### src/rtl/stopwatch_pkg.sv
`default_nettype none
// ============================================================================
// Module   : stopwatch_pkg
// Brief    : Shared state type and default debounce window for stopwatch_ctrl.
// Revision : 1.0
// ============================================================================
package stopwatch_pkg;

  typedef enum logic [0:0] {
    PAUSED = 1'b0,
    RUN    = 1'b1
  } sw_state_t;

  // 20 ms at a 50 MHz board clock
  localparam int DB_CYCLES_50MHZ = 1000000;

endpackage
`default_nettype wire

### src/rtl/stopwatch_ctrl_if.sv
`default_nettype none
// ============================================================================
// Module   : stopwatch_ctrl_if
// Brief    : Front-panel bundle between the buttons/counter and stopwatch_ctrl.
// Revision : 1.0
// ============================================================================
interface stopwatch_ctrl_if;

  logic key_pause_n;
  logic key_clr_n;
  logic over;
  logic pause;
  logic clr;
  logic over_led;

  modport master (
    output key_pause_n, key_clr_n, over,
    input  pause, clr, over_led
  );

  modport slave (
    input  key_pause_n, key_clr_n, over,
    output pause, clr, over_led
  );

endinterface
`default_nettype wire

### src/rtl/key_debounce.sv
`default_nettype none
// ============================================================================
// Module   : key_debounce
// Brief    : Synchronize, debounce and edge-detect one active-low push-button.
// Revision : 1.0
// ============================================================================
module key_debounce
  import stopwatch_pkg::*;
#(
  parameter int DB_CYCLES = DB_CYCLES_50MHZ
) (
  input  logic clk,
  input  logic rst_n,
  input  logic key_n,
  output logic press
);

  localparam int c_cnt_w = (DB_CYCLES > 1) ? $clog2(DB_CYCLES) : 1;
  localparam logic [c_cnt_w-1:0] c_cnt_last = c_cnt_w'(DB_CYCLES - 1);

  logic [1:0]         r_sync;
  logic [1:0]         r_prime;
  logic               r_armed;
  logic               r_level;
  logic               r_press;
  logic [c_cnt_w-1:0] r_cnt;
  logic               w_sample;
  logic               w_differ;

  assign w_sample = r_sync[1];
  assign w_differ = (w_sample != r_level);

  // r_armed blocks the first press until the key is seen released once the
  // synchronizer holds real samples, so a key held across reset stays silent.
  always_ff @(posedge clk or negedge rst_n) begin
    if (!rst_n) begin
      r_sync  <= 2'b11;
      r_prime <= 2'b00;
      r_armed <= 1'b0;
      r_level <= 1'b1;
      r_press <= 1'b0;
      r_cnt   <= '0;
    end else begin
      r_sync  <= {r_sync[0], key_n};
      r_prime <= {r_prime[0], 1'b1};
      r_press <= 1'b0;
      if (r_prime[1] && w_sample) begin
        r_armed <= 1'b1;
      end
      if (!w_differ) begin
        r_cnt <= '0;
      end else if (r_cnt == c_cnt_last) begin
        r_cnt   <= '0;
        r_level <= w_sample;
        r_press <= r_armed && !w_sample;
      end else begin
        r_cnt <= r_cnt + 1'b1;
      end
    end
  end

  assign press = r_press;

endmodule
`default_nettype wire

### src/rtl/stopwatch_ctrl.sv
`default_nettype none
// ============================================================================
// Module   : stopwatch_ctrl
// Brief    : Pause/clear button control and overflow handling for the stopwatch.
// Revision : 1.0
// ============================================================================
module stopwatch_ctrl
  import stopwatch_pkg::*;
#(
  parameter int DB_CYCLES    = DB_CYCLES_50MHZ,
  parameter bit STOP_ON_OVER = 1'b1
) (
  input  logic             clk,
  input  logic             rst_n,
  stopwatch_ctrl_if.slave  bus
);

  logic       w_pause_press;
  logic       w_clr_press;
  logic       w_stop;
  logic [1:0] r_over_sync;
  logic       r_over_prev;
  logic       r_over_rise;
  sw_state_t  r_state;
  logic       r_pause;
  logic       r_clr;
  logic       r_over_led;

  key_debounce #(.DB_CYCLES(DB_CYCLES)) u_key_pause (
    .clk   (clk),
    .rst_n (rst_n),
    .key_n (bus.key_pause_n),
    .press (w_pause_press)
  );

  key_debounce #(.DB_CYCLES(DB_CYCLES)) u_key_clr (
    .clk   (clk),
    .rst_n (rst_n),
    .key_n (bus.key_clr_n),
    .press (w_clr_press)
  );

  always_ff @(posedge clk or negedge rst_n) begin
    if (!rst_n) begin
      r_over_sync <= 2'b00;
      r_over_prev <= 1'b0;
      r_over_rise <= 1'b0;
    end else begin
      r_over_sync <= {r_over_sync[0], bus.over};
      r_over_prev <= r_over_sync[1];
      r_over_rise <= r_over_sync[1] & ~r_over_prev;
    end
  end

  assign w_stop = r_over_rise & STOP_ON_OVER;

  // Event priority: clear, then overflow stop, then pause toggle.
  always_ff @(posedge clk or negedge rst_n) begin
    if (!rst_n) begin
      r_state    <= PAUSED;
      r_pause    <= 1'b1;
      r_clr      <= 1'b0;
      r_over_led <= 1'b0;
    end else begin
      r_clr <= 1'b0;
      if (w_clr_press) begin
        r_state <= PAUSED;
        r_pause <= 1'b1;
        r_clr   <= 1'b1;
      end else if (w_stop) begin
        r_state <= PAUSED;
        r_pause <= 1'b1;
      end else if (w_pause_press) begin
        if (r_state == PAUSED) begin
          r_state <= RUN;
          r_pause <= 1'b0;
        end else begin
          r_state <= PAUSED;
          r_pause <= 1'b1;
        end
      end

      if (w_clr_press) begin
        r_over_led <= 1'b0;
      end else if (r_over_rise) begin
        r_over_led <= 1'b1;
      end
    end
  end

  assign bus.pause    = r_pause;
  assign bus.clr      = r_clr;
  assign bus.over_led = r_over_led;

endmodule
`default_nettype wire

### src/flat_wrapper.sv
// flat-port wrapper written by rule: the top's interface ports become plain ports
module stopwatch_ctrl_flat import stopwatch_pkg::*;
#(
  parameter int DB_CYCLES    = DB_CYCLES_50MHZ,
  parameter bit STOP_ON_OVER = 1'b1
)
  (clk, rst_n, bus_key_pause_n, bus_key_clr_n, bus_over, bus_pause, bus_clr, bus_over_led);
  stopwatch_ctrl_if bus_i ();
  input  logic clk;
  input  logic rst_n;
  input wire logic [$bits(bus_i.key_pause_n)-1:0] bus_key_pause_n;
  input wire logic [$bits(bus_i.key_clr_n)-1:0] bus_key_clr_n;
  input wire logic [$bits(bus_i.over)-1:0] bus_over;
  output wire logic [$bits(bus_i.pause)-1:0] bus_pause;
  output wire logic [$bits(bus_i.clr)-1:0] bus_clr;
  output wire logic [$bits(bus_i.over_led)-1:0] bus_over_led;
  assign bus_i.key_pause_n = bus_key_pause_n;
  assign bus_i.key_clr_n = bus_key_clr_n;
  assign bus_i.over = bus_over;
  assign bus_pause = bus_i.pause;
  assign bus_clr = bus_i.clr;
  assign bus_over_led = bus_i.over_led;
  stopwatch_ctrl #(.DB_CYCLES(DB_CYCLES), .STOP_ON_OVER(STOP_ON_OVER)) u_core (.clk(clk), .rst_n(rst_n), .bus(bus_i));
endmodule
### config.mk
export PLATFORM = ihp-sg13g2
export DESIGN_NAME = stopwatch_ctrl_flat
export DESIGN_NICKNAME = d
export VERILOG_FILES = /design/src/rtl/stopwatch_pkg.sv /design/src/rtl/stopwatch_ctrl_if.sv /design/src/rtl/key_debounce.sv /design/src/rtl/stopwatch_ctrl.sv /design/src/flat_wrapper.sv
export SDC_FILE = /design/constraint.sdc
export NUM_CORES = 1
export LEC_CHECK = 0
export ABC_AREA = 1
export BUFFER_PORTS_ARGS = -buffer_cell sg13g2_buf_2
export CELL_PAD_IN_SITES_DETAIL_PLACEMENT = 0
export CELL_PAD_IN_SITES_GLOBAL_PLACEMENT = 2
export CORE_MARGIN = 25
export CORE_UTILIZATION = 40
export DETAILED_ROUTE_END_ITERATION = 8
export GPL_TIMING_DRIVEN = 0
export PLACE_DENSITY_LB_ADDON = 0.1
export SETUP_SLACK_MARGIN = 0.15
export SYNTH_ARGS = -nofsm -noshare
export SYNTH_HDL_FRONTEND = slang
export SYNTH_HIERARCHICAL = 1
export SYNTH_SLANG_ARGS = --single-unit
### constraint.sdc
create_clock -name clk -period 1.8 [get_ports clk]
set_input_delay 0.09 -clock clk [delete_from_list [all_inputs] [get_ports clk]]
set_output_delay 0.09 -clock clk [all_outputs]
set_load 0.02 [all_outputs]
* After elaboration in Yosys (flattened, before gate mapping)
Index checks and enable logic that the tools add are counted.
Word-level totals: output and inout port bits 3, bits in registers 62, word-level logic and storage cells 56
Cells by class: bitwise logic cells 2, mux-type cells 19, reductions and logical operators 10, add/subtract/negate cells 2, equality and inequality tests 4
Operators by type and width (count):
- $mux W20 | 4
- $add A20 B1 Y20 const B | 2
- $eq A20 B20 Y1 const B | 2
- $mux W1 | 15
- $logic_and A1 B1 Y1 | 4
- $reduce_and A2 Y1 | 2
- $reduce_bool A3 Y1 | 1
- $logic_not A1 Y1 | 2
- $ne A1 B1 Y1 | 2
- $reduce_bool A2 Y1 | 1
- $and A1 B1 Y1 | 1
- $not A1 Y1 | 1

* Logic depth before layout (Yosys ltp)
Gate-level depths: netlist (run 1).
word-level depth 4, gate-level depth with buffers 11, depth with buffers taken out 11

* Modules after synthesis
Netlist (run 1), hierarchy kept.
By module, submodules not included:
- key_debounce | instances 2, sequential area each 1322.7 µm², cells each 123, area each 2117.4 µm²
- stopwatch_ctrl | instances 1, sequential area each 391.9 µm², cells each 20, area each 486.3 µm²

* Least setup slack after synthesis (run 1)
No wires, ideal clock.
path type flip-flop to flip-flop, start register u_core.u_key_clr.r_cnt[2], end register u_core.u_key_clr.r_cnt[18], slack 0.238 ns, required time 1.682 ns, arrival 1.444 ns, cell stages (with the launch flop) 12, path buffers 0, clock period less this slack 1.562 ns, path through dfrbpq_1 -> inv_8 -> nor3_2 -> nand4_1 -> nor3_2 -> nand3_1 -> nor3_2 -> nand3_1 -> nor3_2 -> and2_1 -> nor2_1 -> nor2_2
On the way: cells in the longest elaborated chain, start to end 3, elaborated cells between the ends (all ways) 4, those cells by class 1 x add/sub; 1 x eq/ne; 2 x mux
Ends and longest elaborated chain:
- start, declared | RTL line key_debounce.sv:26 | logic [c_cnt_w-1:0] r_cnt;
- start signal, assigned | RTL line key_debounce.sv:57 | r_cnt <= r_cnt + 1'b1;
- $add A20 B1 Y20 / $eq A20 B20 Y1 (equally long branches) | RTL line key_debounce.sv:57, key_debounce.sv:52
- $mux W20 * | RTL line key_debounce.sv:52 | end else if (r_cnt == c_cnt_last) begin
- $mux W20 * | RTL line key_debounce.sv:50 | if (!w_differ) begin
Mark *: on every way between the ends. The rest lies on a longest branch, timed or not. A chain may end at the register's enable or synchronous reset.

* Worst setup path after layout (run 1)
start register u_core.u_key_pause.r_cnt[2], end register u_core.u_key_pause.r_cnt[10]
On the way: cells in the longest elaborated chain, start to end 3, elaborated cells between the ends (all ways) 4, those cells by class 1 x add/sub; 1 x eq/ne; 2 x mux
Ends and longest elaborated chain (RTL line):
- start, declared | key_debounce.sv:26
- start signal, assigned | key_debounce.sv:57
- $add A20 B1 Y20 / $eq A20 B20 Y1 (equally long branches) | key_debounce.sv:57, key_debounce.sv:52
- $mux W20 * | key_debounce.sv:52
- $mux W20 * | key_debounce.sv:50
Marked as above.

==> qor.txt, run 1 <==
Fin. Hold Viols: 0
Min-delay worst type: input pin to asynchronous set/reset pin
DP Worst Slack: -0.0651 ns
CP max stage cell: dfrbpq_2
# setup viols final: 0
Metal3 routed WL: 2.84 mm
Share of cells above drive strength 1: 19.3%
WL Metal2: 4.12 mm
Num CTS Buffers: 17
CTS tree: done
Detailed Place HPWL: 4.54 mm
Largest net degree at the start of global routing: 17
Clock power frac: 35.1%
Vias: 1977
Startpoint Class: flip-flop
Worst VDD drop: 3.72 mV
Syn_nets: 271
Mean routed wirelength per cell: 19.2 um
Comb power frac: 2.0%
Aggregate global-route resource usage: 3.95%
Synth-to-Final Area Change: 24.7%
Gpl congestion: 0.442
Setup ws final: 0.159 ns
Drt drc: 0
ANT cells: 0
Final nets: 373
Grt total ovfl: 0
Vias per Instance: 5.37
First-pass GRT wire length: 11.3 mm
Starting density of the core: 41.3%
P_sw: 0.425 mW
Worst path buffer plus inverter count: 13
Int Pwr: 2.56 mW
Die area: 25200 um^2
Max Slew Vio Count: 0
CP Max Fanout: 3
Worst Path Required: 2.00 ns
Largest area contributor in the netlist: dfrbpq_1
Setup crit start: u_core/u_key_pause/r_cnt[2]
Mapped Avg Cell Area: 17.7 um^2
Main area contributors after synthesis: dfrbpq_1 64%, nor2_1 8.1%, nor3_1 6.1%, inv_1 4.7%, nand2_1 3.2%
Vias in the first global route: 2008
Least-Margin Pin Slew: 0.312 ns
Htree depth: 4
Setup Skew: 0.00314 ns
Status: finished with violations
CTS clk-pin slew, worst paths: 0.03 ns
R2R depth: 19
Port Buf Inserts: 7
Mapped Cells: 266
Cell chain of the critical path: inv_8, nor3_2, nand4_1, buf_2, nor3_2, buf_1, buf_1, buf_1, buf_1, buf_1, buf_1, buf_1, buf_1, buf_1, buf_2, nand2_2, inv_2, nor2_1, nor3_2
Ports: 8
WS Path Type: flip-flop to flip-flop
Layout Cell Area excl Fill: 5890 um^2
CP max stage delay: 0.21 ns
Unrepaired setup endpoints after global routing: true
Max-Cap Viols: 0
Most frequent cells in the layout: 71 x buf_1, 57 x dfrbpq_1, 51 x nor2_1
Yosys reg bits: 62
Routed Antenna Nets: 0
Setup TNS: 0 ns
Sw frac: 14.2%
Final period utilization: 91.2%
Seq/Total Area, Yosys: 64.3%
Die width: 159 um
CTS sink cnt: 62
Failing checks: fanout limit
Pwr Density: 507 nW/um^2
Core area: 11400 um^2
Row cnt: 28
Min cycle time layout: 1.64 ns
Final Non-Filler Cells: 368
Crit path max-delay family: buffers and inverters
FMAX: 609 MHz
WL Metal4: 124 um
Placed Area: 4880 um^2
Most common cell after layout, fill and taps aside: buf_1
Reg power frac: 62.9%
Initial antenna violation count: 0
Max clock buf depth: 2
Later-pin clock latency in the skew report: 0.33 ns
Distinct cells, synth: 22
Max_slew headroom: 87.6%
Leak Pwr: 377 nW
Endpoint arrival time on the critical path: 1.84 ns
First-pass DRT Iterations: 4
Post-synthesis instance area: 4720 um^2
Reg2reg setup slack: 0.16 ns
DRT Wirelength: 7.08 mm
Die Height: 159 um
Worst setup EP type: flip-flop
Placed insts: 286
Synth Warn #: 6
Post-synth top area share: 64.3%
Clk root buf: buf_4
Worst reg2reg path endpoint: u_core/u_key_pause/r_cnt[10]
Initial DRC count: 96
Tapcells: 0
Crit Reg-Reg Startpoint: u_core/u_key_pause/r_cnt[2]
Max-fanout violation count: 1
Top cell by count, worst path: buf_1
-- synth_stat cells, drive strengths merged --
master and n:
nor3 40, nor4 4, nand2 23, nor2b 1, o21ai 4, inv 44
xnor2 2, a21o 2, a21oi 4, dfrbpq 62, nand3b 2, nand3 10
tiehi 2, nand4 4, buf 2, nor2 56, and2 4
-- routing by layer --
metal   global-route usage, %  part of all wire (%)  vias to the layer above
Metal3                   6.09                    40                       27
Metal1                      -                     -                     1107
Metal4                      0                   1.8                        0
Metal2                   10.2                    58                      843
Metal5                      0                     0                        -
-- power groups by stage --
stage	Combinational [mW]	Sequential, mW	Clock (mW)
5_1_grt	0.0675	1.88	1.13
3_5_place_dp	0.0515	1.89	0
6_report	0.0590	1.88	1.05
2_1_floorplan	0.0182	1.89	0
4_1_cts	0.0569	1.88	1.07
3_3_place_gp	0.0442	1.89	0
-- layout make-up --
class	count	area (um^2)
fillers	646	5540
plain buffers	2	14.5
repair buffers	83	650
inverters	44	288
multi-input cells	156	1470
clock buffers	17	392
flip-flops and latches	62	3050
clock inverters	2	10.9
tie cells	2	14.5
-- kinds of logic after synthesis --
| kind of cell | synth area share, % |
|---|---|
| DFF | 64.3 |
| other | 0.307 |
| buffers and inverters | 5.96 |
| and+or+nand+nor | 26.7 |
| xor gates and xnor gates | 0.615 |
| AOI/OAI and AO/OA | 2.08 |
-- repair_timing --
action / 4_1_cts / 5_1_grt
hold endpoints to repair: 3 / 0
gates resized for setup: 7 / 25
endpoints found under the setup margin: 10 / 21
hold buffers: 3 / 0
pin swaps: 18 / 20
setup buffers: 45 / 15
-- state kept, by name (all words and copies together), names as in the netlist --
signal / cells
u_core/u_key_clr/r_cnt: 20
u_core/u_key_pause/r_cnt: 20
u_core/r_over_sync: 2
u_core/u_key_clr/r_prime: 2
u_core/u_key_clr/r_sync: 2
u_core/u_key_pause/r_prime: 2
u_core/u_key_pause/r_sync: 2
u_core/bus.clr: 1
u_core/bus.over_led: 1
u_core/bus.pause: 1
u_core/r_over_prev: 1
u_core/r_over_rise: 1
u_core/r_state: 1
u_core/u_key_clr/press: 1
u_core/u_key_clr/r_armed: 1
u_core/u_key_clr/r_level: 1
u_core/u_key_pause/press: 1
u_core/u_key_pause/r_armed: 1
u_core/u_key_pause/r_level: 1
-- how the worst max path moves through the flow --
stage                                   endpoint  slack [ns]  depth (start not counted)
CTS                   u_core/u_key_clr/r_cnt[17]        0.12                         12
finish              u_core/u_key_pause/r_cnt[10]        0.16                         19
global route        u_core/u_key_pause/r_cnt[10]        0.02                         19
floorplan             u_core/u_key_clr/r_cnt[18]        0.24                         11
detailed placement    u_core/u_key_clr/r_cnt[18]       -0.07                         11
global placement      u_core/u_key_clr/r_cnt[18]       -0.07                         11
-- metrics by stage --
stage	util [%]	total power, mW	hold slack, ns
after global placement	41.9	1.94	0.182
after global routing	51.5	3.08	0.119
final	51.5	2.99	0.113
after CTS	49.7	3.01	0.111
after detailed placement	42.7	1.94	0.183
after floorplan	-	1.91	0.122
(Power assumes the default switching activity.)
==> inputs of run 2 (changes only) <==
--- a/config.mk
+++ b/config.mk
@@ -9,11 +9,12 @@
 export BUFFER_PORTS_ARGS = -buffer_cell sg13g2_buf_2
 export CELL_PAD_IN_SITES_DETAIL_PLACEMENT = 0
 export CELL_PAD_IN_SITES_GLOBAL_PLACEMENT = 2
-export CORE_MARGIN = 25
+export CORE_MARGIN = 35
 export CORE_UTILIZATION = 40
 export DETAILED_ROUTE_END_ITERATION = 8
 export GPL_TIMING_DRIVEN = 0
 export PLACE_DENSITY_LB_ADDON = 0.1
+export RECOVER_POWER = 50
 export SETUP_SLACK_MARGIN = 0.15
 export SYNTH_ARGS = -nofsm -noshare
 export SYNTH_HDL_FRONTEND = slang
==> run 2 against run 1 <==
Against the previous run: flip-flop and latch count unchanged; critical path type unchanged; routed wire length is 7.4% higher; total power barely moved; the run still ends with fanout limit unresolved; largest power group unchanged; clock power about the same; critical path depth is 1 lower; worst hold slack improved by 0.068 ns; core utilization grew 1.1 points.
==> qor.txt, run 2 (same netlist as run 1, synthesis figures left out) <==
Status: finished with violations
Failing checks: fanout limit
Most frequent cells in the layout: 86 x buf_1, 56 x dfrbpq_1, 49 x nor2_1
Gpl congestion: 0.464 (+5.0%)
Leak Pwr: 369 nW (-2.3%)
Layout Cell Area excl Fill: 6040 um^2 (+2.6%)
Metal3 routed WL: 3.09 mm (+9.0%)
Crit path max-delay family: buffers and inverters
CTS clk-pin slew, worst paths: 0.03 ns (about the same)
Vias: 2062 (+4.3%)
First-pass DRT Iterations: 4 (unchanged)
Final nets: 390 (+4.6%)
Max-fanout violation count: 1 (unchanged)
Most common cell after layout, fill and taps aside: buf_1
Vias per Instance: 5.36 (-0.31%)
Least-Margin Pin Slew: 0.342 ns (+0.0299 ns)
Die width: 179 um (+13%)
Cell chain of the critical path: inv_8, nor3_2, nand4_1, nor3_2, buf_1, buf_1, buf_1, buf_1, buf_1, buf_2, buf_1, buf_1, buf_1, buf_2, nand2_2, inv_2, nor2_2, nor3_2
ANT cells: 0 (unchanged)
Top sig layer: Metal4
CTS sink cnt: 62 (unchanged)
Largest net degree at the start of global routing: 17 (unchanged)
CTS tree: done
DRT Wirelength: 7.61 mm (+7.4%)
WL Metal4: 103 um (-17%)
Unrepaired setup endpoints after global routing: true
WS Path Type: flip-flop to flip-flop
Comb power frac: 2.2% (+0.2 points)
Htree depth: 4 (unchanged)
Worst Path Required: 2.00 ns (about the same)
Tapcells: 0 (unchanged)
Worst VDD drop: 4.96 mV (+33%)
FMAX: 589 MHz (-3.3%)
Final period utilization: 94.3% (+3.1 points)
Die area: 31900 um^2 (+27%)
Max Slew Vio Count: 0 (unchanged)
WL Metal2: 4.41 mm (+7.1%)
CP max stage delay: 0.22 ns (about the same)
Clock power frac: 34.9% (-0.2 points)
Placed insts: 285 (-0.35%)
Min cycle time layout: 1.70 ns (+0.0554 ns)
Ports: 8 (unchanged)
Num CTS Buffers: 17 (unchanged)
Clk root buf: buf_4
R2R depth: 18 (-1)
Placed Area: 4870 um^2 (-0.15%)
Top cell by count, worst path: buf_1
Row cnt: 28 (unchanged)
First-pass GRT wire length: 11.6 mm (+2.3%)
# setup viols final: 0 (unchanged)
Worst path buffer plus inverter count: 12 (-1)
Final Non-Filler Cells: 385 (+4.6%)
Worst setup EP type: flip-flop
Initial antenna violation count: 0 (unchanged)
Max_slew headroom: 86.4% (-1.2 points)
Endpoint arrival time on the critical path: 1.89 ns (+0.05 ns)
CP max stage cell: dfrbpq_2
Core area: 11500 um^2 (+0.44%)
Max clock buf depth: 2 (unchanged)
Setup Skew: 0.00309 ns (-0.0000489 ns)
Synth-to-Final Area Change: 27.9%
Aggregate global-route resource usage: 3.29% (-0.67 points)
P_sw: 0.422 mW (-0.51%)
Initial DRC count: 77 (-20%)
Setup TNS: 0 ns (unchanged)
Die Height: 179 um (+13%)
Int Pwr: 2.56 mW (+0.15%)
Top flop regs: u_core/u_key_clr/r_cnt x20, u_core/u_key_pause/r_cnt x20
Later-pin clock latency in the skew report: 0.32 ns (about the same)
Sw frac: 14.1% (-0.081 points)
Min-delay worst type: input pin to asynchronous set/reset pin
Port Buf Inserts: 7 (unchanged)
Fin. Hold Viols: 0 (unchanged)
CP Max Fanout: 3 (unchanged)
Detailed Place HPWL: 4.58 mm (+0.91%)
Share of cells above drive strength 1: 20.5% (+1.2 points)
Max-Cap Viols: 0 (unchanged)
Pwr Density: 495 nW/um^2 (-2.5%)
Grt total ovfl: 0 (unchanged)
Vias in the first global route: 2019 (+0.55%)
Reg power frac: 62.9% (about the same)
Drt drc: 0 (unchanged)
Crit path depth: 18 (-1)
PnR Total Power: 2.99 mW (about the same)
Routed Antenna Nets: 0 (unchanged)
Starting density of the core: 41.1% (-0.18 points)
Mean routed wirelength per cell: 19.8 um (+2.7%)
Startpoint Class: flip-flop
## run 2: layout make-up
cell class | instances | area (um^2)
fill | 659 | 5440
sequential | 62 | 3050
multi-input combinational | 156 | 1490
timing repair buffer | 100 | 777
clock buffer | 17 | 392
inverter | 44 | 290
buffer | 2 | 14.5
tie | 2 | 14.5
clock inverter | 2 | 10.9
## run 2: power by group through the flow
stage               Clock [mW]  Sequential (mW)  Combinational (mW)
floorplan                    0             1.89              0.0182
global placement             0             1.89              0.0444
detailed placement           0             1.89              0.0511
CTS                       1.07             1.88              0.0575
global route              1.14             1.88              0.0745
finish                    1.04             1.88              0.0662
## run 2: through the flow
stage,hold slack (ns),util (%),setup slack [ns]
3_3_place_gp,0.181,41.7,-0.0722
2_1_floorplan,0.122,-,0.238
6_report,0.181,52.6,0.103
5_1_grt,0.191,52.6,-0.0239
3_5_place_dp,0.182,42.4,-0.0805
4_1_cts,0.139,49.6,0.0777
## run 2: path summary, 6_finish.rpt
| check | slack (ns) | end | start |
|---|---|---|---|
| setup reg to reg | 0.10 | u_core/u_key_clr/r_cnt[10] | u_core/u_key_clr/r_cnt[2] |
| min in group clk | 0.19 | u_core/u_key_pause/r_sync[1] | u_core/u_key_pause/r_sync[0] |
| setup / recovery | 0.10 | u_core/u_key_clr/r_cnt[10] | u_core/u_key_clr/r_cnt[2] |
| hold reg to reg | 0.19 | u_core/u_key_pause/r_sync[1] | u_core/u_key_pause/r_sync[0] |
| hold / removal | 0.18 | u_core/u_key_pause/r_cnt[2] | rst_n |
| max in group asynchronous | 1.26 | u_core/r_over_prev | rst_n |
## run 2: metal layers
metal | global-route usage, % | up-vias
Metal1 | - | 1138
Metal2 | 7.99 | 902
Metal3 | 5.39 | 22
Metal4 | 0.0420 | 0
Metal5 | 0 | -
## run 2: worst register-to-register path: stages (launching register included)
cell	delay (ns)
dfrbpq_2	0.22
inv_8	0.03
nor3_2	0.11
nand4_1	0.18
nor3_2	0.13
buf_1	0.10
buf_1	0.07
buf_1	0.07
buf_1	0.06
buf_1	0.07
buf_2	0.07
buf_1	0.06
buf_1	0.06
buf_1	0.06
buf_2	0.08
nand2_2	0.05
inv_2	0.04
nor2_2	0.03
nor3_2	0.08
## run 2: repair_timing
item                                    4_1_cts  5_1_grt
resized for setup                             6       36
hold buffers                                  3        0
pin swaps                                    19       18
endpoints found under the hold margin         3        0
endpoints found under the setup margin       10       23
setup buffers                                49       29
==> inputs of run 3 (changes only) <==
--- a/config.mk
+++ b/config.mk
@@ -15,7 +15,7 @@
 export GPL_TIMING_DRIVEN = 0
 export PLACE_DENSITY_LB_ADDON = 0.1
 export RECOVER_POWER = 50
-export SETUP_SLACK_MARGIN = 0.15
+export SETUP_SLACK_MARGIN = 0.02
 export SYNTH_ARGS = -nofsm -noshare
 export SYNTH_HDL_FRONTEND = slang
 export SYNTH_HIERARCHICAL = 1
==> run 3 against run 2 <==
Against the previous run: the run still ends with fanout limit unresolved; register-to-register slack gained 0.08 ns; via count shrank 13%; clock skew is essentially flat; critical path depth shrank 6; sequential share of layout area grew 5.1 points; global-route usage shrank 0.23 points; die area is the same.
==> qor.txt, run 3 (same netlist as run 1, synthesis figures left out) <==
Status: finished with violations
Failing checks: fanout limit
Aggregate global-route resource usage: 3.06% (-0.23 points)
Worst setup EP type: flip-flop
Startpoint Class: flip-flop
Cell chain of the critical path: nand2_2, nor3_2, nand4_1, buf_2, nor3_2, nand3_1, nor3_2, nand3_1, nor3_2, and2_1, nor2_1, nor2_2
Clk root buf: buf_4
Hold slack: 0.184 ns (+0.00325 ns)
P_sw: 0.414 mW (-2.0%)
Pwr Density: 543 nW/um^2 (+9.7%)
Port Buf Inserts: 7 (unchanged)
Gpl congestion: 0.464 (unchanged)
Most common cell after layout, fill and taps aside: dfrbpq_1
Final Non-Filler Cells: 327 (-15%)
Vias: 1799 (-13%)
Unrepaired setup endpoints after global routing: false
Min-delay worst type: input pin to asynchronous set/reset pin
Setup TNS: 0 ns (unchanged)
Min cycle time layout: 1.62 ns (-0.0763 ns)
Ports: 8 (unchanged)
Fin. Hold Viols: 0 (unchanged)
First-pass DRT Iterations: 4 (unchanged)
Final period utilization: 90.0% (-4.2 points)
Num CTS Buffers: 17 (unchanged)
Worst VDD drop: 3.86 mV (-22%)
Placed Area: 4870 um^2 (unchanged)
Row cnt: 28 (unchanged)
Layout Cell Area excl Fill: 5470 um^2 (-9.4%)
Die width: 179 um (unchanged)
Drt drc: 0 (unchanged)
Area of the multi-input gates: 1390 um^2 (-7.0%)
Fillers: 693 (+5.2%)
CTS sink cnt: 62 (unchanged)
ANT cells: 0 (unchanged)
Initial DRC count: 54 (-30%)
Setup Skew: 0.00356 ns (+0.000469 ns)
Clock power frac: 35.1% (+0.2 points)
# setup viols final: 0 (unchanged)
Vias per Instance: 5.50 (+2.7%)
Htree depth: 4 (unchanged)
Synth-to-Final Area Change: 15.9%
Top flop regs: u_core/u_key_clr/r_cnt x20, u_core/u_key_pause/r_cnt x20
WS Path Type: flip-flop to flip-flop
Share of cells above drive strength 1: 12.8% (-7.7 points)
Max_slew headroom: 90.4% (+4.0 points)
Register area: 3040 um^2 (-0.24%)
Vias in the first global route: 1872 (-7.3%)
Reg power frac: 63.2% (+0.3 points)
Initial antenna violation count: 0 (unchanged)
First-pass GRT wire length: 10.7 mm (-7.6%)
Leak Pwr: 397 nW (+7.7%)
Final Util: 47.7% (-4.9 points)
CTS clk-pin slew, worst paths: 0.03 ns (about the same)
CP max stage delay: 0.20 ns (-0.02 ns)
Int Pwr: 2.56 mW (-0.34%)
Later-pin clock latency in the skew report: 0.33 ns (about the same)
Placed insts: 285 (unchanged)
DP Worst Slack: -0.0805 ns (unchanged)
CP max stage cell: dfrbpq_1
FMAX: 617 MHz (+4.7%)
Endpoint arrival time on the critical path: 1.83 ns (-0.06 ns)
Most frequent cells in the layout: 60 x dfrbpq_1, 53 x nor2_1, 43 x inv_1
Mean routed wirelength per cell: 20.1 um (+1.6%)
Setup ws final: 0.180 ns (+0.0763 ns)
CP Max Fanout: 5 (+2)
Die Height: 179 um (unchanged)
Sw frac: 13.9% (-0.20 points)
PnR Total Power: 2.97 mW (-0.57%)
Tapcells: 0 (unchanged)
Final nets: 332 (-15%)
Max clock buf depth: 2 (unchanged)
Starting density of the core: 41.1% (unchanged)
Max-Cap Viols: 0 (unchanged)
Max-fanout violation count: 1 (unchanged)
Comb power frac: 1.8% (-0.4 points)
Worst Path Required: 2.01 ns (about the same)
Detailed Place HPWL: 4.58 mm (unchanged)
Max Slew Vio Count: 0 (unchanged)
Least-Margin Pin Slew: 0.241 ns (-0.100 ns)
Routed Antenna Nets: 0 (unchanged)
Core area: 11500 um^2 (unchanged)
Die area: 31900 um^2 (unchanged)
Grt total ovfl: 0 (unchanged)
DRT Wirelength: 6.56 mm (-14%)
CTS tree: done
Top cell by count, worst path: nor3_2
Largest net degree at the start of global routing: 17 (unchanged)
## run 3: what timing repair did
item / in CTS / in global routing
setup buffers: 12 / 8
endpoints found under the setup margin: 6 / 8
hold endpoints to repair: 3 / 0
pin swaps: 12 / 15
resized for setup: 1 / 1
cloned: 0 / 0
hold buffers: 3 / 0
## run 3: power groups by stage
stage	Combinational (mW)	Clock (mW)	Sequential (mW)
floorplan	0.0182	0	1.89
global placement	0.0444	0	1.89
detailed placement	0.0511	0	1.89
CTS	0.0554	1.07	1.88
global route	0.0607	1.13	1.88
finish	0.0531	1.04	1.88
## run 3: metal layers
layer	share of wire (%)	up-vias	wire (um)	GRT usage [%]
Metal1	-	1020	-	-
Metal2	56	773	3670	7.28
Metal3	44	6	2880	5.17
Metal4	0.27	0	18	0
Metal5	0	-	0	0
## run 3: layout make-up
cell class | count | share of cell area [%]
tie cells | 2 | 0.265
repair buffers | 42 | 6.30
plain buffers | 2 | 0.265
clock buffers | 17 | 7.16
flip-flops and latches | 62 | 55.6
inverters | 44 | 4.87
multi-input cells | 156 | 25.4
clock inverters | 2 | 0.199
## run 3: worst paths after layout
kind | end | slack [ns] | startpoint | cells past startpoint
worst min-delay path | u_core/u_key_pause/r_cnt[2] | 0.18 | rst_n | 2
max in group asynchronous | u_core/r_over_prev | 1.26 | rst_n | 3
worst max register to register | u_core/u_key_pause/r_cnt[18] | 0.18 | u_core/u_key_pause/r_cnt[0] | 12
min in group clk | u_core/u_key_pause/r_sync[1] | 0.19 | u_core/u_key_pause/r_sync[0] | 0
worst min register to register | u_core/u_key_pause/r_sync[1] | 0.19 | u_core/u_key_pause/r_sync[0] | 0
worst max-delay path | u_core/u_key_pause/r_cnt[18] | 0.18 | u_core/u_key_pause/r_cnt[0] | 12
## run 3: worst max-delay path, delay by kind of cell, from the launching register on
kind                   cells  cell delay [ns]
and+or+nand+nor           11             1.18
DFF                        1             0.20
buffers and inverters      1             0.11
